--- src/rtl/lut_frac_chain.sv ---
// lut_frac_chain
//   Fracturable K-input LUT whose truth table is loaded through a word-wide
//   serial configuration chain. The table can be read as one K-input LUT or
//   as two (K-1)-input LUTs that share addr[K-2:0] (fractured mode). Words
//   leaving the bottom of the table are presented on config_out so several
//   LUTs can be daisy-chained inside a CLB.
//
//   Optional feature macro: LUT_FRAC_REG_OUT_EN
//     defined   -> out/out_hi registered on cclk (1-cycle lookup latency)
//     undefined -> out/out_hi combinational (zero latency)
//
// Ports
//   cclk        in   clock for config shifting and optional output register
//   rst         in   asynchronous, active-high reset
//   addr        in   LUT address [INPUTS-1:0]
//   fracture    in   1 = two (K-1)-LUTs, 0 = one K-LUT
//   out         out  full-LUT output, or low-half output when fractured
//   out_hi      out  high-half output when fractured, else 0
//   cen         in   config shift enable
//   config_in   in   config word in [CONFIG_WIDTH-1:0]
//   config_out  out  word shifted out of the table, to next LUT config_in
//   config_done out  full table has been loaded since reset
module lut_frac_chain #(
    parameter int unsigned INPUTS       = 5,
    parameter int unsigned MEM_SIZE     = 2 ** INPUTS,
    parameter int unsigned CONFIG_WIDTH = 8
) (
    input  logic                    cclk,
    input  logic                    rst,
    input  logic [INPUTS-1:0]       addr,
    input  logic                    fracture,
    output logic                    out,
    output logic                    out_hi,
    input  logic                    cen,
    input  logic [CONFIG_WIDTH-1:0] config_in,
    output logic [CONFIG_WIDTH-1:0] config_out,
    output logic                    config_done
);

    localparam int unsigned WORDS = MEM_SIZE / CONFIG_WIDTH;
    localparam int unsigned CNT_W = $clog2(WORDS + 1);

    // Elaboration-time parameter sanity checks
    if (INPUTS < 2) begin : g_bad_inputs
        $error("lut_frac_chain: INPUTS must be >= 2");
    end
    if (MEM_SIZE != 2 ** INPUTS) begin : g_bad_mem_size
        $error("lut_frac_chain: MEM_SIZE must equal 2**INPUTS");
    end
    if ((MEM_SIZE % CONFIG_WIDTH) != 0) begin : g_bad_cfg_width
        $error("lut_frac_chain: MEM_SIZE must be a multiple of CONFIG_WIDTH");
    end

    logic [MEM_SIZE-1:0]     mem_q, mem_d;
    logic [CONFIG_WIDTH-1:0] config_out_q, config_out_d;
    logic [CNT_W-1:0]        word_cnt_q, word_cnt_d;
    logic                    config_done_q, config_done_d;

    // Table contents after one shift: new word enters at the top
    logic [MEM_SIZE-1:0] mem_shift_c;
    if (WORDS == 1) begin : g_single_word
        assign mem_shift_c = config_in;
    end else begin : g_multi_word
        assign mem_shift_c = {config_in, mem_q[MEM_SIZE-1:CONFIG_WIDTH]};
    end

    // Config chain next-state; count saturates so done survives pass-through shifting
    always_comb begin
        mem_d         = mem_q;
        config_out_d  = config_out_q;
        word_cnt_d    = word_cnt_q;
        config_done_d = config_done_q;
        if (cen) begin
            mem_d        = mem_shift_c;
            config_out_d = mem_q[CONFIG_WIDTH-1:0];
            if (word_cnt_q != CNT_W'(WORDS)) begin
                word_cnt_d = word_cnt_q + CNT_W'(1);
            end
        end
        if (word_cnt_d == CNT_W'(WORDS)) begin
            config_done_d = 1'b1;
        end
    end

    always_ff @(posedge cclk or posedge rst) begin
        if (rst) begin
            mem_q         <= '0;
            config_out_q  <= '0;
            word_cnt_q    <= '0;
            config_done_q <= 1'b0;
        end else begin
            mem_q         <= mem_d;
            config_out_q  <= config_out_d;
            word_cnt_q    <= word_cnt_d;
            config_done_q <= config_done_d;
        end
    end

    assign config_out  = config_out_q;
    assign config_done = config_done_q;

    // Lookup: fractured halves share the low address bits, top bit selects half
    logic [INPUTS-1:0] lo_idx_c, hi_idx_c;
    logic              full_c, lo_c, hi_c;
    logic              out_c, out_hi_c;

    always_comb begin
        lo_idx_c = {1'b0, addr[INPUTS-2:0]};
        hi_idx_c = {1'b1, addr[INPUTS-2:0]};
        full_c   = mem_q[addr];
        lo_c     = mem_q[lo_idx_c];
        hi_c     = mem_q[hi_idx_c];
        // Outputs held low until the whole table is present
        out_c    = config_done_q & (fracture ? lo_c : full_c);
        out_hi_c = config_done_q & fracture & hi_c;
    end

`ifdef LUT_FRAC_REG_OUT_EN
    logic out_q, out_d;
    logic out_hi_q, out_hi_d;

    always_comb begin
        out_d    = out_c;
        out_hi_d = out_hi_c;
    end

    always_ff @(posedge cclk or posedge rst) begin
        if (rst) begin
            out_q    <= 1'b0;
            out_hi_q <= 1'b0;
        end else begin
            out_q    <= out_d;
            out_hi_q <= out_hi_d;
        end
    end

    assign out    = out_q;
    assign out_hi = out_hi_q;
`else
    assign out    = out_c;
    assign out_hi = out_hi_c;
`endif

endmodule

--- config.mk ---
export PLATFORM = asap7
export DESIGN_NAME = lut_frac_chain
export DESIGN_NICKNAME = d
export VERILOG_FILES = /design/src/rtl/lut_frac_chain.sv
export SDC_FILE = /design/constraint.sdc
export NUM_CORES = 1
export LEC_CHECK = 0
export BUFFER_PORTS_ARGS = -buffer_cell BUFx2_ASAP7_75t_R
export CAP_MARGIN = 0
export CORE_ASPECT_RATIO = 0.6
export CORE_UTILIZATION = 55
export CORNER = WC
export CTS_CLUSTER_DIAMETER = 25
export DETAILED_ROUTE_END_ITERATION = 8
export GPL_TIMING_DRIVEN = 0
export PLACE_DENSITY_LB_ADDON = 0.08
export SETUP_SLACK_MARGIN = 50.0
export SKIP_CTS_REPAIR_TIMING = 1
export SYNTH_ARGS = -nofsm -noshare
export SYNTH_HDL_FRONTEND = slang
export SYNTH_SLANG_ARGS = --single-unit
export TNS_END_PERCENT = 1
--- constraint.sdc ---
# times in ps, capacitances in fF
create_clock -name cclk -period 450 [get_ports cclk]
set_input_delay 45 -clock cclk [delete_from_list [all_inputs] [get_ports cclk]]
set_output_delay 45 -clock cclk [all_outputs]
set_load 1 [all_outputs]
==> flow_metrics.py <==
metrics = {
    "drt": {
        "ant_nets": 0,
        "drc": 0,
        "drt_iter0_drc": 40,
        "via_per_inst": 6.43,
        "num_vias": 2288,
        "overall_routed_net_length_um": 629,
        "routed_wire_length_per_instance_um": 1.77,
        "drt_first_pass_iters": 3,
    },
    "clocking": {
        "clk-insertion-delay-late_ps": 82,
        "clk_pin_slew_worst_paths_ps": 60,
        "number_of_h_tree_branching_levels": 2,
        "clock_sinks": 44,
        "cts_root_buffer_type": "BUFx2",
        "numCtsBuffers": 5,
        "tritoncts": "built",
        "cts-root-to-sink-buffers": 2,
    },
    "pwr": {
        "vdd.ir_drop.worst_v": 0.00306,
        "totalPowerFinal_mw": 0.215,
        "power.static_leakage_nw": 359,
        "cellPowerDensity_nw_per_um2": 5430,
    },
    "critical_path": {
        "worstSetupEndpointType": "output pin",
        "crit_path_max_fanout": 3,
        "critPathKind": "reg -> out",
        "critical_path.reg2reg.startpoint": "word_cnt_q[0]$_DFF_PP0_",
        "critPathArrivalTime_ps": 426,
        "crit_required_ps": 405,
        "kind_of_start_point_of_the_critical_path": "flop",
        "setup.worst_path.start": "mem_q[13]$_DFFE_PP0P_",
    },
    "synth": {
        "syn-mean-instance-area_um2": 0.146,
        "synth-warning-count": 1,
        "total_of_flip_flops_plus_latches_after_synthesis": 44,
        "syn_std_cell_area_um2": 32.5,
        "yosys.cell_types.count": 24,
        "part_of_the_yosys_area_used_for_sequential_elements": 0.514,
        "post_synth_inst_count": 222,
    },
    "status": {
        "run_status": "finished, violations left",
        "violations": "negative setup slack",
    },
    "floorplanning": {
        "die_x_um": 11.9,
        "die_span_y_um": 7.95,
        "top_level_ports": 28,
        "placeableCoreArea_um2": 56.0,
        "initial_core_util": 0.580,
        "floorplan.die_area_um2": 94.8,
        "placementRows": 21,
    },
    "cells_and_area": {
        "n_antenna_cell": 0,
        "regArea_um2": 16.7,
        "final_net_count": 330,
        "postLayoutCellArea_um2": 39.6,
        "post_route_cells_drive_above_1_share": 0.404,
        "syn2layout_area_growth_pct": 22.1,
        "multi_input_area_um2": 13.5,
        "final.fill_count": 311,
    },
    "timing": {
        "slew-limit-headroom": 0.690,
        "rsz0062_at_grt": "true",
        "hold_viol_final": 0,
        "slew_viol_final": 0,
        "fin_tns_setup_ps": -40.4,
        "post-route-period-util": 1.05,
        "holdWs_ps": 6.38,
        "minimum_clock_period_ps": 471,
        "max_freq_mhz": 2130,
        "worst_slew_pin_slew_ps": 99.3,
        "finalWorstSetupSlack_ps": -20.5,
        "clock_skew_ps": 8.10,
        "setup_viol_count_final": 2,
    },
    "global_routing": {
        "groute.usage.overall": 0.0853,
        "globalRoute.totalOverflow": 0,
        "grt_max_degree": 22,
        "grt_pass1_wl_um": 976,
        "number_of_global_route_vias_before_repair": 1988,
    },
    "placement": {
        "placement.cell_area_um2": 38.0,
        "place_congestion": 0.560,
        "placement.io_buffers": 26,
        "dp_hpwl_um": 463,
    },
    "job": {
        "drv_cap": 0,
    },
    "min_path": {
        "hold_path_class": "in -> reg",
        "hold_path_origin": "cen",
    },
}
## area by class of cell
type | count | area share
plain buffers | 12 | 0.0246
clock buffers | 7 | 0.0154
clock inverters | 1 | 0.00221
inverters | 27 | 0.0313
multi-input cells | 138 | 0.342
flip-flops and latches | 44 | 0.421
well taps | 42 | 0.0309
tie cells | 44 | 0.0485
repair buffers | 41 | 0.0846
## power breakdown
group / internal (mW) / switching, mW / total, mW
clock network: 0.0174 / 0.0283 / 0.0457
registers: 0.0986 / 0.00982 / 0.108
logic: 0.0325 / 0.0283 / 0.0610
## Yosys cell counts
master       instances  share of area
AO21x1              14          0.038
OAI22x1              1         0.0045
DFFASRHQNx1         44           0.51
NAND2x1             38           0.10
INVx3                1         0.0022
AO221x1              2         0.0090
AOI21x1              8          0.029
AND3x1               2         0.0054
AND2x2              24          0.065
BUFx6f               1         0.0045
INVx2                1         0.0018
TIEHIx1              1         0.0013
NOR2x1               1         0.0027
XNOR2x2              1         0.0049
OA211x2              5          0.018
OA21x2              32           0.10
AOI22x1              2         0.0090
INVx1               25          0.034
AO32x1               1         0.0036
AO22x1               2         0.0081
OR3x1                4          0.011
BUFx3                2         0.0054
BUFx2                9          0.020
OA221x2              1         0.0072
## routing by layer
layer  vias to the layer above  wire length, µm  GRT usage
M7                           -                0          0
M2                        1250              258      0.215
M4                          24               64     0.0263
M3                         159              290      0.159
M1                         855                -          -
M5                           0               15     0.0203
M6                           0                0          0
## worst max-delay path: stages (launching register included)
cell	delay, ps
DFFASRHQNx1	114
NAND2x1	18
OA211x2	54
OR3x1	44
AND3x1	29
OA221x2	54
BUFx3	29
## per-stage QoR
| step | cells | utilization | setup WS (ps) |
|---|---|---|---|
| 3_5_place_dp | 335 | 0.678 | 58.8 |
| 2_1_floorplan | 265 | - | 118 |
| 3_3_place_gp | 333 | 0.669 | 59.9 |
| 4_1_cts | 343 | 0.690 | -32.5 |
| 5_1_grt | 356 | 0.708 | -36.9 |
| 6_report | 356 | 0.708 | -20.5 |
## cells by family after synthesis
group,share of synthesized area
and+or+nand+nor,0.186
AOI/OAI and AO/OA,0.226
DFF,0.514
buffers and inverters,0.0678
xor gates and xnor gates,0.00494
other,0.00135
## path summary, 6_finish.rpt
kind / to / slack, ps / cells after the start
worst max-delay path: out / -21 / 6
worst min-delay path: word_cnt_q[0]$_DFF_PP0_ / 6 / 3
worst max register to register: config_done$_DFFE_PP0P_ / 149 / 4
worst min register to register: config_done$_DFFE_PP0P_ / 81 / 1
max in group asynchronous: mem_q[15]$_DFFE_PP0P_ / 306 / 6
min in group asynchronous: mem_q[3]$_DFFE_PP0P_ / 12 / 4
## placed cells by master, fill, tap and decap left out, types with 3 or more instances in the layout
master,Yosys,layout
BUFx3,2,3
OA211x2,5,5
DFFASRHQNx1,44,44
AO21x1,14,14
OR3x1,4,4
INVx1,25,24
AOI21x1,8,8
BUFx2,9,53
NAND2x1,38,38
AND2x2,24,24
TIEHIx1,1,44
OA21x2,32,32
## state kept, by name, indices dropped and copies added (netlist names)
name / flops
config_out: 8
mem_q: 32
config_done: 1
word_cnt_q: 3
Power figures use the tool's default switching activity.
